--- config.mk ---
export PLATFORM = ihp-sg13g2
export DESIGN_NAME = tmr_triplicating_reg
export DESIGN_NICKNAME = d
export VERILOG_FILES = /design/src/rtl/tmr_triplicating_reg.sv
export SDC_FILE = /design/constraint.sdc
export NUM_CORES = 1
export LEC_CHECK = 0
export CELL_PAD_IN_SITES_DETAIL_PLACEMENT = 2
export CELL_PAD_IN_SITES_GLOBAL_PLACEMENT = 2
export CORE_MARGIN = 35
export CORE_UTILIZATION = 30
export CTS_CLUSTER_SIZE = 7
export DETAILED_ROUTE_END_ITERATION = 8
export DONT_BUFFER_PORTS = 1
export HOLD_SLACK_MARGIN = 0.12
export PLACE_DENSITY_LB_ADDON = 0.05
export REMOVE_ABC_BUFFERS = 1
export SYNTH_ARGS = -nofsm -noshare
export SYNTH_HDL_FRONTEND = slang
export SYNTH_SLANG_ARGS = --single-unit
--- constraint.sdc ---
create_clock -name clk_i -period 0.94 [get_ports clk_i]
set_input_delay 0.047 -clock clk_i [delete_from_list [all_inputs] [get_ports clk_i]]
set_output_delay 0.047 -clock clk_i [all_outputs]
set_load 0.05 [all_outputs]
--- src/rtl/tmr_triplicating_reg.sv ---
// tmr_triplicating_reg: triple-copy register with per-bit majority scrubbing, fault injection and mismatch reporting.
// Optional error counter enabled by defining TMR_ERR_CNT_EN; otherwise err_cnt_o is tied to zero.
module tmr_triplicating_reg #(
  parameter int WIDTH = 4,
  parameter int CNT_W = 8,
  parameter logic [WIDTH-1:0] RST_VAL = '0
) (
  input  logic                 clk_i,
  input  logic                 rst_i,
  input  logic                 wr_en_i,
  input  logic [WIDTH-1:0]     data_i,
  input  logic                 inj_en_i,
  input  logic [1:0]           inj_sel_i,
  input  logic [WIDTH-1:0]     inj_mask_i,
  input  logic                 err_clr_i,
  output logic [3*WIDTH-1:0]   tmr_o,
  output logic [WIDTH-1:0]     data_o,
  output logic                 warn_o,
  output logic [CNT_W-1:0]     err_cnt_o
);
  logic [WIDTH-1:0] a_q, b_q, c_q, a_d, b_d, c_d, vote;
  logic mismatch, inj, warn_q;
  always_comb begin
    vote = (a_q & b_q) | (b_q & c_q) | (a_q & c_q);
    mismatch = (a_q != vote) || (b_q != vote) || (c_q != vote);
    inj = inj_en_i && (inj_sel_i != 2'd3);
    // injection holds the untouched copies so the upset stays visible for a cycle
    a_d = wr_en_i ? data_i : inj ? (inj_sel_i == 2'd0 ? a_q ^ inj_mask_i : a_q) : vote;
    b_d = wr_en_i ? data_i : inj ? (inj_sel_i == 2'd1 ? b_q ^ inj_mask_i : b_q) : vote;
    c_d = wr_en_i ? data_i : inj ? (inj_sel_i == 2'd2 ? c_q ^ inj_mask_i : c_q) : vote;
  end
  always_ff @(posedge clk_i or posedge rst_i) begin
    if (rst_i) begin
      a_q <= RST_VAL;
      b_q <= RST_VAL;
      c_q <= RST_VAL;
      warn_q <= 1'b0;
    end else begin
      a_q <= a_d;
      b_q <= b_d;
      c_q <= c_d;
      warn_q <= mismatch;
    end
  end
  assign tmr_o  = {a_q, b_q, c_q};
  assign data_o = vote;
  assign warn_o = warn_q;
`ifdef TMR_ERR_CNT_EN
  logic [CNT_W-1:0] cnt_q, cnt_d;
  always_comb cnt_d = err_clr_i ? '0 : (mismatch && cnt_q != '1) ? cnt_q + 1'b1 : cnt_q;
  always_ff @(posedge clk_i or posedge rst_i) begin
    if (rst_i) cnt_q <= '0;
    else cnt_q <= cnt_d;
  end
  assign err_cnt_o = cnt_q;
`else
  logic unused_clr;
  assign unused_clr = err_clr_i;
  assign err_cnt_o = '0;
`endif
endmodule

* Word-level counts from Yosys, hierarchy flattened
Cells that the tools add are included.
Operators by class: equal/unequal tests 9, muxes and demuxes 9, bitwise operators 8, reductions and logical operators 4
Operators with widths (count):
- 4-bit 2-to-1 mux | 9
- 4-bit bitwise AND | 3
- 4-bit != test | 3
- 4-bit bitwise XOR | 3
- 3-bit by 2-bit != test with 1-bit output, second input constant | 3
- 4-bit bitwise OR | 2
- 2-bit by 1-bit equality test with 1-bit output, second input constant | 1
- 2-bit equality test, second input constant | 1
- 2-bit logical NOT | 1
- 1-bit logical OR | 2
- 2-bit != test, second input constant | 1
- 1-bit logical AND | 1
Storage, ports and cells: bits in registers 13, output and inout port bits 25, logic and storage cells 34

* Depth between registers and ports, before layout
Gate-level depths: netlist of run 1.
depth after elaboration 6, gate-level depth with buffers 6

* Worst setup path before layout of run 1
Ideal clock, no wire load.
kind flip-flop to flip-flop, from register a_q[0], to register b_q[0], library setup time 138 ps, arrival 1252 ps, data required time 802 ps, setup slack -451 ps, cell stages (with the launch flop) 5, buffers on the path 0, period minus slack after synthesis 1391 ps, path through dfrbpq_1 inv_1 o21ai_1 a21oi_1 a221oi_1
Between the ends: cells in the longest elaborated chain, start to end 5
Ends and longest elaborated chain:
- start: declaration | RTL line 21 | logic [WIDTH-1:0] a_q, b_q, c_q, a_d, b_d, c_d, vote;
- start signal: assignment | RTL line 34 | a_q <= RST_VAL;
- start signal: assignment | RTL line 39 | a_q <= a_d;
- 4-bit bitwise AND | RTL line 24 | vote = (a_q & b_q) | (b_q & c_q) | (a_q & c_q);
- 4-bit bitwise OR | RTL line 24
- 4-bit bitwise OR (*) | RTL line 24
- via data_o[0] | RTL line 17 | output logic [WIDTH-1:0] data_o,
- 4-bit 2-to-1 mux (*) (2 in series) | RTL line 29 | b_d = wr_en_i ? data_i : inj ? (inj_sel_i == 2'd1 ? b_q ^ inj_mask_i : b_q) : vote;
- end signal: assignment | RTL line 35 | b_q <= RST_VAL;
- end signal: assignment | RTL line 40 | b_q <= b_d;
- end: declaration | RTL line 21
The timed path passes the listed nets; every way through them passes the cells marked *. A chain may end at the register's enable or synchronous reset.

* Worst setup path after layout of run 1
from register a_q[0], to register a_q[0]
Between the ends: cells in the longest elaborated chain, start to end 5
Ends and longest elaborated chain:
- 4-bit bitwise AND | RTL line 24
- 4-bit bitwise OR (2 in series) | RTL line 24
- 4-bit 2-to-1 mux (*) (2 in series) | RTL line 28 | a_d = wr_en_i ? data_i : inj ? (inj_sel_i == 2'd0 ? a_q ^ inj_mask_i : a_q) : vote;
Mark *: on every way between the ends. The rest lies on a longest branch, timed or not. The select of a mux whose other input is x is not followed.

==> metrics.md, run 1 <==
| Metric | Value |
|---|---|
| Reg clk slew, reported paths | roughly 0.050 ns |
| Static Leak | between 200 and 250 nW |
| Yosys cell types | 22 |
| Antenna-violating nets left | 0 |
| Taps Inserted | 0 |
| Vias per cell | 6.16 |
| Number of global-route vias before repair | 1168 |
| Clock Sinks | 13 |
| Diodes inserted | 0 |
| CP peak stage delay | 0.23 ns |
| Worst EP required | 0.97 ns |
| Rows | 20 |
| Metal4 Routed Length | about 110 um |
| CP arrival | 0.91 ns |
| Syn_area_per_cell | 13.2 sq um |
| Largest net degree at the start of global routing | 9 |
| Outcome | finished, final reports clean |
| Number of remaining DRC errors | 0 |
| CTS tree | built |
| Hold WS | 0.126 ns |
| Max-Cap Viols | 0 |
| Gate Count Post-Synth | 143 |
| Setup crit end kind | register |
| Initial antenna violation count | 0 |
| Final Hold Viols | 0 |
| Pwr dens | 824 nW/um^2 |
| Fin nets | between 150 and 200 |
| Sw power | ~0.00065 W |
| Post-DP HPWL | 4760 um |
| Worst-path cell chain | buf_8, xor2_1, a21oi_1, a221oi_1 |
| Max FO, Critical Path | 5 |
| Htree depth | 1 |
| Clock network fraction of design power | 13.1% |
| First-pass GRT wire length | 8680 um |
| Global-route usage over all layers | ~3.6% |
| Routed wire length per instance | approximately 35 um |
| Register area share after synthesis | 33.8% |
| Setup Skew | roughly 0.0013 ns |
| Final setup fails | 0 |
| Critical path's top delay family | compound AO/OA/AOI/OAI gates |
| Yosys Warn Count | 1 |
| Area Overhead vs Synth | 18.0% |
| Full die area | 22300 sq um |
| IO Pins | 40 |
| # fillers | 439 |
| CP Launch Type | register |
| DRT Metal2 WL | 3180 um |
| Final critical-path required period | 0.880 ns |
| Final Wtd Congestion | 0.519 |
| Worst slew pin tran | 0.250 ns |
| Worst-case clock buffer depth | 2 |
| Worst hold-check path type | input port to register |
| Post-Place Cell Area | ~2000 sq um |
| Final std cell area, no fill | between 2000 and 2500 sq um |
| Max-slew violations | 0 |
| Gr ovfl total | 0 |
| Setup CP Type | register to register |
| Pins over their fanout limit | 0 |
| Maximum clock rate | roughly 1100 MHz |
| Comb pwr share | a little under two fifths |
| Die span in x | between 100 and 150 um |
| Root buffer cell | buf_4 |
| Drt pass-1 iters | 4 |
| CP max stage cell | dfrbpq_2 |
| Slew headroom | 90.0% |
| IO Port Bufs | 0 |
| Worst skew pair latency | 0.17 ns |
| Die Ht | 149 um |
| Synthesized cell area | 1880 sq um |
| Internal | roughly 0.0012 W |
| Routed Wire Length | just under 6000 um |
| Drt initial violations | 48 |
| Setup TNS | 0 ns |
| Sequential share of power | between 40% and 50% |
| FF+latch count, synth | 13 |
| Via Count | 1048 |
| VDD IR-drop max | 2.51 mV |
| Buf/Inv on CP | 1 |
| Ratio of cells with drive above 1 in the final layout | between 10% and 20% |
| Final critical-path share of the clock period | 93.6% |
| Switching share of power | 35.7% |
| TritonCTS Buffers | 3 |
| Metal3 WL | 2670 um |
| Initial Util | 31.6% |
| Core area | 5950 sq um |
| Final core occ | 37.3% |
## metrics by stage
| stage | instances | worst slack [ns] | total power, W |
|---|---|---|---|
| 2_1_floorplan | 136 | -0.451 | 0.00135 |
| 3_3_place_gp | 156 | 0.0506 | 0.00152 |
| 3_5_place_dp | 156 | -0.00932 | 0.00153 |
| 4_1_cts | 170 | 0.0132 | 0.00181 |
| 5_1_grt | 170 | -0.00116 | 0.00193 |
| 6_report | 170 | 0.0601 | 0.00183 |
## tightest hold or removal path: stages
cell and delay (ns):
xnor2_1 0.06, o21ai_1 0.06, nand2_1 0.04, o21ai_1 0.05
## cells by family after synthesis
logic type	Yosys count	synth area share (%)
AOI/OAI and AO/OA	43	24.3
xor gates and xnor gates	14	10.8
buffers and inverters	25	10.7
DFF	13	33.8
other	1	0.385
and+or+nand+nor	47	20.0
## cells in the mapped netlist
cell type,n,area share [%]
tielo,1,0.39
nor2_2,1,0.58
a22oi_1,4,2.3
nand4_1,1,0.58
buf_2,1,0.48
buf_4,3,2.3
or2_1,3,1.4
buf_8,1,1.3
nor2_1,18,6.9
nor3_1,1,0.48
a21oi_1,7,3.4
o21ai_1,21,10
dfrbpq_1,13,34
xor2_1,4,3.1
and2_1,4,1.9
buf_1,9,3.5
a221oi_1,11,8.5
nand2b_1,5,2.4
inv_1,11,3.2
xnor2_1,10,7.7
and3_1,1,0.67
nand2_1,13,5.0
## area by class of cell
| cell class | count | area [sq um] | share of cell area (%) |
|---|---|---|---|
| multi-input combinational | 104 | 1050 | 47.2 |
| clock buffer | 3 | 43.5 | 1.96 |
| sequential | 13 | 650 | 29.2 |
| clock inverter | 1 | 5.44 | 0.245 |
| inverter | 11 | 61.7 | 2.78 |
| timing repair buffer | 30 | 356 | 16.0 |
| tie | 8 | 58.1 | 2.61 |
## placed cells by master, fill, tap and decap left out, types with 6 or more instances in the layout
cell type / n
dfrbpq_2: 7
nor2_1: 18
dlygate4sd3_1: 10
xnor2_1: 10
nand2_1: 13
buf_4: 7
inv_1: 11
dfrbpq_1: 6
buf_1: 14
a221oi_1: 11
tielo: 8
o21ai_1: 21
## timing repair
item	4_1_cts	5_1_grt
hold buffers	10	0
pin swaps	0	2
setup buffers	0	0
hold endpoints to repair	12	0
endpoints found under the setup margin	3	13
gates cloned	0	0
resized for setup	3	14
## state kept, by name (all words and copies together), names as in the netlist
name    count
b_q         4
c_q         4
a_q         4
warn_o      1
## per-layer routing
layer | track usage (%) | part of all wire [%]
Metal3 | 5.90 | 45
Metal5 | 0 | 0
Metal2 | 8.94 | 53
Metal4 | 0 | 1.9
## path summary, 6_finish.rpt
kind,endpoint,from,cells past startpoint,slack (ns)
worst max-delay path,a_q[0],a_q[0],4,0.06
worst min-delay path,c_q[3],inj_mask_i[3],4,0.13
worst max register to register,a_q[0],a_q[0],4,0.06
worst min register to register,a_q[2],a_q[2],2,0.35
max in group asynchronous,a_q[3],rst_i,2,0.61
min in group asynchronous,c_q[0],rst_i,1,0.15
## power by group through the flow
| stage | logic, W | clock network, W | registers (W) |
|---|---|---|---|
| after floorplan | 0.000329 | 0 | 0.00102 |
| after global placement | 0.000619 | 0 | 0.000901 |
| after detailed placement | 0.000622 | 0 | 0.000907 |
| after CTS | 0.000668 | 0.000249 | 0.000898 |
| after global routing | 0.000743 | 0.000267 | 0.000922 |
| final | 0.000680 | 0.000240 | 0.000910 |
(Power assumes the default switching activity.)
==> inputs of run 2 (changes only) <==
- PLACE_DENSITY: default -> 0.73
- PLACE_DENSITY_LB_ADDON: 0.05 -> default
==> metrics.md, run 2 (synthesis results as in run 1) <==
| Metric | Value |
|---|---|
| Outcome | finished, final reports clean (unchanged) |
| Final Wtd Congestion | 0.529 (was 0.519) |
| Initial Util | 31.6% (unchanged) |
| Core area | 5950 sq um (unchanged) |
| Area Overhead vs Synth | 19.4% (was 18.0%) |
| Reg2reg path depth | 5 (was 4) |
| Post-DP HPWL | 4660 um (was 4760 um) |
| Drt initial violations | 67 (was 48) |
| Static Leak | 238 nW (was 236 nW) |
| Hold WS | 0.129 ns (was 0.126 ns) |
| Reg2Reg Setup Slack | 0.08 ns (was 0.06 ns) |
| Max-Cap Viols | 0 (unchanged) |
| Max FO, Critical Path | 6 (was 5) |
| Reg clk slew, reported paths | 0.05 ns (about the same) |
| TritonCTS Buffers | 3 (unchanged) |
| Setup crit end kind | output pin (was register) |
| Via Count | 1084 (was 1048) |
| Biggest regs | a_q (4), b_q (4), c_q (4) (unchanged) |
| Finished Layout Cells | 175 (was 170) |
| Commonest non-fill, non-tap cell in the layout | o21ai_1 (unchanged) |
| Final setup fails | 0 (unchanged) |
| CP Launch Type | register (unchanged) |
| Cells after DPL | 155 (was 156) |
| Largest net degree at the start of global routing | 9 (unchanged) |
| Worst skew pair latency | 0.18 ns (was 0.17 ns) |
| Antenna-violating nets left | 0 (unchanged) |
| CTS tree | built (unchanged) |
| Setup TNS | 0 ns (unchanged) |
| Number of global-route vias before repair | 1169 (was 1168) |
| First-pass GRT wire length | 8690 um (was 8680 um) |
| Final std cell area, no fill | 2250 sq um (was 2220 sq um) |
| Global-route usage over all layers | 3.60% (was 3.63%) |
| Clock Sinks | 13 (unchanged) |
| Post-Place Cell Area | 1940 sq um (was 1950 sq um) |
| Routed wire length per instance | 34.6 um (was 35.1 um) |
| Ratio of cells with drive above 1 in the final layout | 10.3% (was 11.8%) |
| Initial antenna violation count | 0 (unchanged) |
| Rows | 20 (unchanged) |
| Die span in x | 149 um (unchanged) |
| Htree depth | 1 (unchanged) |
| Final Hold Viols | 0 (unchanged) |
| Worst hold-check path type | input port to asynchronous set/reset pin (was input port to register) |
| Slew headroom | 90.8% (was 90.0%) |
| Most frequent cells in the layout | o21ai_1, nor2_1, buf_1 (unchanged) |
| Taps Inserted | 0 (unchanged) |
| Worst EP required | 0.89 ns (was 0.97 ns) |
| Max-slew violations | 0 (unchanged) |
| Setup Skew | 0.00224 ns (was 0.00127 ns) |
| Worst-case clock buffer depth | 2 (unchanged) |
| Full die area | 22300 sq um (unchanged) |
| Final core occ | 37.8% (was 37.3%) |
| VDD IR-drop max | 3.09 mV (was 2.51 mV) |
| Gr ovfl total | 0 (unchanged) |
| Drt pass-1 iters | 4 (unchanged) |
| CP arrival | 0.82 ns (was 0.91 ns) |
| Pins over their fanout limit | 0 (unchanged) |
| Diodes inserted | 0 (unchanged) |
| Number of remaining DRC errors | 0 (unchanged) |
| Final critical-path required period | 0.868 ns (was 0.880 ns) |
| # fillers | 419 (was 439) |
| Unrepaired setup endpoints after global routing | false |
| Root buffer cell | buf_4 (unchanged) |
| Die Ht | 149 um (unchanged) |
| Setup CP Type | register to output pin (was register to register) |
| Pwr dens | 822 nW/um^2 (was 824 nW/um^2) |
| Maximum clock rate | 1150 MHz (was 1140 MHz) |
| Vias per cell | 6.19 (was 6.16) |
| Fin nets | 191 (was 186) |
| IO Pins | 40 (unchanged) |
| Worst slew pin tran | 0.230 ns (was 0.250 ns) |
| IO Port Bufs | 0 (unchanged) |
| Final critical-path share of the clock period | 92.4% (was 93.6%) |
| Routed Wire Length | 6050 um (was 5960 um) |
-- run 2: cell count changes in the layout (fill, tap and decap cells not counted) --
cell and delta:
dfrbpq_2 -1, dlygate4sd3_1 +2, buf_1 +4, buf_8 -1, buf_4 -2, buf_2 +2
dfrbpq_1 +1
-- run 2: worst max-delay path: stages (launching register included) --
cell and delay, ns:
dfrbpq_2 0.23, inv_2 0.05, o21ai_1 0.17, buf_4 0.19
-- run 2: final timing paths --
path,from,end
max in group asynchronous,rst_i,c_q[1]
max,a_q[0],data_o[0]
min,rst_i,c_q[3]
max reg2reg,c_q[3],c_q[3]
min in group clk_i,inj_mask_i[3],b_q[3]
min reg2reg,a_q[2],a_q[2]
-- run 2: final cells by class --
class                   count  area, sq um  area share (%)
clock inverters             1         5.44           0.242
tie cells                   8         58.1            2.58
clock buffers               3         43.5            1.94
repair buffers             35          383            17.0
flip-flops and latches     13          648            28.8
inverters                  11         61.7            2.74
multi-input cells         104         1050            46.7
-- run 2: repair_timing --
item / in CTS / in global routing
resized for setup: 2 / 11
hold endpoints to repair: 12 / 0
endpoints found under the setup margin: 2 / 11
setup buffers: 0 / 4
hold buffers: 12 / 0
pin swaps: 0 / 3
-- run 2: stage by stage --
stage | power [W] | setup WS, ns
global placement | 0.00150 | 0.0609
floorplan | 0.00135 | -0.451
global route | 0.00194 | 0.00540
detailed placement | 0.00152 | 0.0643
finish | 0.00185 | 0.0719
CTS | 0.00183 | 0.00291
-- run 2: power by group --
part           total (W)  switching, W  internal (W)
clock           0.000264      0.000142      0.000122
combinational   0.000677      0.000459      0.000219
sequential      0.000906     0.0000770      0.000829
total            0.00185      0.000678       0.00117
-- run 2: routing by layer --
metal | wire length (um) | track usage, % | share of wire, % | vias to the layer above
Metal4 | 67 | 0 | 1.1 | 0
Metal2 | 3390 | 9.28 | 56 | 518
Metal3 | 2600 | 5.54 | 43 | 20
Metal5 | 0 | 0 | 0 | -
Metal1 | - | - | - | 546
==> inputs of run 3 (changes only) <==
- CTS_CLUSTER_DIAMETER: default -> 40
- TNS_END_PERCENT: default -> 5
- clock period: 0.94 -> 0.9 ns (I/O delays scaled with it)
==> metrics.md, run 3 (synthesis results as in run 1) <==
| Metric | Value |
|---|---|
| Finished Layout Cells | 177 (was 175) |
| Metal4 Routed Length | 115 um (was 67 um) |
| Area Overhead vs Synth | 20.7% (was 19.4%) |
| Ratio of cells with drive above 1 in the final layout | 11.9% (was 10.3%) |
| Biggest regs | a_q (4), b_q (4), c_q (4) (unchanged) |
| Fin nets | 193 (was 191) |
| Setup Skew | 0.00146 ns (was 0.00224 ns) |
| Setup crit end kind | output pin (unchanged) |
| Max-Cap Viols | 0 (unchanged) |
| Worst slew pin tran | 0.227 ns (was 0.230 ns) |
| Drt pass-1 iters | 4 (unchanged) |
| Number of remaining DRC errors | 0 (unchanged) |
| CP arrival | 0.83 ns (was 0.82 ns) |
| IO Pins | 40 (unchanged) |
| Reg clk slew, reported paths | 0.05 ns (about the same) |
| Cells after DPL | 159 (was 155) |
| Number of global-route vias before repair | 1166 (was 1169) |
| Vias per cell | 6.03 (was 6.19) |
| Switching share of power | 36.3% (was 36.7%) |
| Root buffer cell | buf_4 (unchanged) |
| Rows | 20 (unchanged) |
| Unrepaired setup endpoints after global routing | true (was false) |
| Sw power | 0.000701 W (was 0.000678 W) |
| CTS tree | built (unchanged) |
| DRT Metal2 WL | 3220 um (was 3390 um) |
| CP Launch Type | register (unchanged) |
| Worst skew pair latency | 0.18 ns (about the same) |
| Maximum clock rate | 1150 MHz |
| Internal | 0.00123 W (was 0.00117 W) |
| Post-DP HPWL | 4660 um (about the same) |
| Routed Wire Length | 5920 um (was 6050 um) |
| Core area | 5950 sq um (unchanged) |
| Final Wtd Congestion | 0.529 (about the same) |
| Gr ovfl total | 0 (unchanged) |
| Sequential share of power | 48.7% (was 49.0%) |
| Pins over their fanout limit | 0 (unchanged) |
| Worst EP required | 0.85 ns (was 0.89 ns) |
| Antenna-violating nets left | 0 (unchanged) |
| Global-route usage over all layers | 3.51% (was 3.60%) |
| Final Hold Viols | 0 (unchanged) |
| Final critical-path required period | 0.871 ns |
| Max FO, Critical Path | 5 (was 6) |
| Comb pwr share | 37.3% (was 36.7%) |
| Static Leak | 237 nW (was 238 nW) |
| Setup ws final | 0.0288 ns (was 0.0719 ns) |
| Outcome | finished, final reports clean (unchanged) |
| First-pass GRT wire length | 8520 um (was 8690 um) |
| Worst hold-check path type | input port to register (was input port to asynchronous set/reset pin) |
| IO Port Bufs | 0 (unchanged) |
| Full die area | 22300 sq um (unchanged) |
| Routed wire length per instance | 33.4 um (was 34.6 um) |
| Hold WS | 0.131 ns (was 0.129 ns) |
| Taps Inserted | 0 (unchanged) |
| Max-slew violations | 0 (unchanged) |
| Final setup fails | 0 (unchanged) |
| Die span in x | 149 um (unchanged) |
| Die Ht | 149 um (unchanged) |
| Setup CP Type | register to output pin (unchanged) |
| Most frequent cells in the layout | o21ai_1, nor2_1, buf_1 (unchanged) |
| Largest net degree at the start of global routing | 9 (unchanged) |
| Final std cell area, no fill | 2270 sq um (was 2250 sq um) |
| Htree depth | 1 (unchanged) |
| Post-Place Cell Area | 1970 sq um (was 1940 sq um) |
| Metal3 WL | 2580 um (was 2600 um) |
| Via Count | 1068 (was 1084) |
| Commonest non-fill, non-tap cell in the layout | o21ai_1 (unchanged) |
| Worst-case clock buffer depth | 2 (unchanged) |
| Final critical-path share of the clock period | 96.8% |
| TritonCTS Buffers | 3 (unchanged) |
| Drt initial violations | 40 (was 67) |
| Clock Sinks | 13 (unchanged) |
| Diodes inserted | 0 (unchanged) |
| Pwr dens | 850 nW/um^2 (was 822 nW/um^2) |
| Slew headroom | 90.9% (was 90.8%) |
| VDD IR-drop max | 3.94 mV (was 3.09 mV) |
| Initial Util | 31.6% (unchanged) |
| Clock network fraction of design power | 14.0% (was 14.3%) |
| Initial antenna violation count | 0 (unchanged) |
| Pre-CTS setup slack | 0.00589 ns (was 0.0643 ns) |
| Total power | 0.00193 W (was 0.00185 W) |
run 3: changes by cell type in the layout (fill, tap and decap cells not counted):
cell / before / now
buf_2: 3 / 5
a21oi_1: 5 / 6
buf_1: 18 / 17
dfrbpq_1: 7 / 6
a21oi_2: 2 / 1
dlygate4sd3_1: 12 / 13
and2_2: 0 / 1
and2_1: 4 / 3
dfrbpq_2: 6 / 7
run 3: what timing repair did:
item                                    CTS  global route
endpoints found under the setup margin    6            14
resized for setup                         4            12
hold buffers                             13             0
pin swaps                                 0             5
endpoints found under the hold margin    12             0
gates cloned                              0             0
setup buffers                             0             1
run 3: area by class of cell:
type / instances / area [sq um]
clock buffer: 3 / 43.5
tie: 8 / 58.1
sequential: 13 / 650
multi-input combinational: 104 / 1050
timing repair buffer: 37 / 410
inverter: 11 / 61.7
fill: 417 / 3680
clock inverter: 1 / 5.44
run 3: through the flow:
step                setup TNS (ns)  util [%]
floorplan                    -3.05         -
global placement                 0      33.1
detailed placement               0      33.1
CTS                              0      37.6
global route                -0.112      38.2
finish                           0      38.2
run 3: final timing paths:
check / cells past startpoint / endpoint / start / slack (ns)
worst max register to register: 4 / warn_o / b_q[0] / 0.05
worst min-delay path: 4 / b_q[3] / inj_mask_i[3] / 0.13
worst min register to register: 2 / b_q[0] / b_q[0] / 0.36
min in group asynchronous: 1 / a_q[1] / rst_i / 0.14
worst max-delay path: 4 / data_o[0] / a_q[0] / 0.03
max in group asynchronous: 2 / warn_o / rst_i / 0.55
run 3: power by group through the flow:
| stage | Combinational [W] | Sequential [W] | Clock [W] |
|---|---|---|---|
| 5_1_grt | 0.000784 | 0.000951 | 0.000290 |
| 3_5_place_dp | 0.000658 | 0.000940 | 0 |
| 2_1_floorplan | 0.000343 | 0.00106 | 0 |
| 4_1_cts | 0.000713 | 0.000934 | 0.000277 |
| 3_3_place_gp | 0.000648 | 0.000933 | 0 |
| 6_report | 0.000721 | 0.000940 | 0.000271 |
run 3: routing by layer:
metal | part of all wire [%] | track usage, % | up-vias
Metal1 | - | - | 550
Metal4 | 1.9 | 0 | 0
Metal5 | 0 | 0 | -
Metal3 | 44 | 5.67 | 17
Metal2 | 54 | 8.72 | 501
run 3: critical path: stages, from the launching register on:
cell,delay [ns]
dfrbpq_2,0.22
buf_1,0.09
o21ai_1,0.06
o21ai_1,0.09
buf_4,0.19
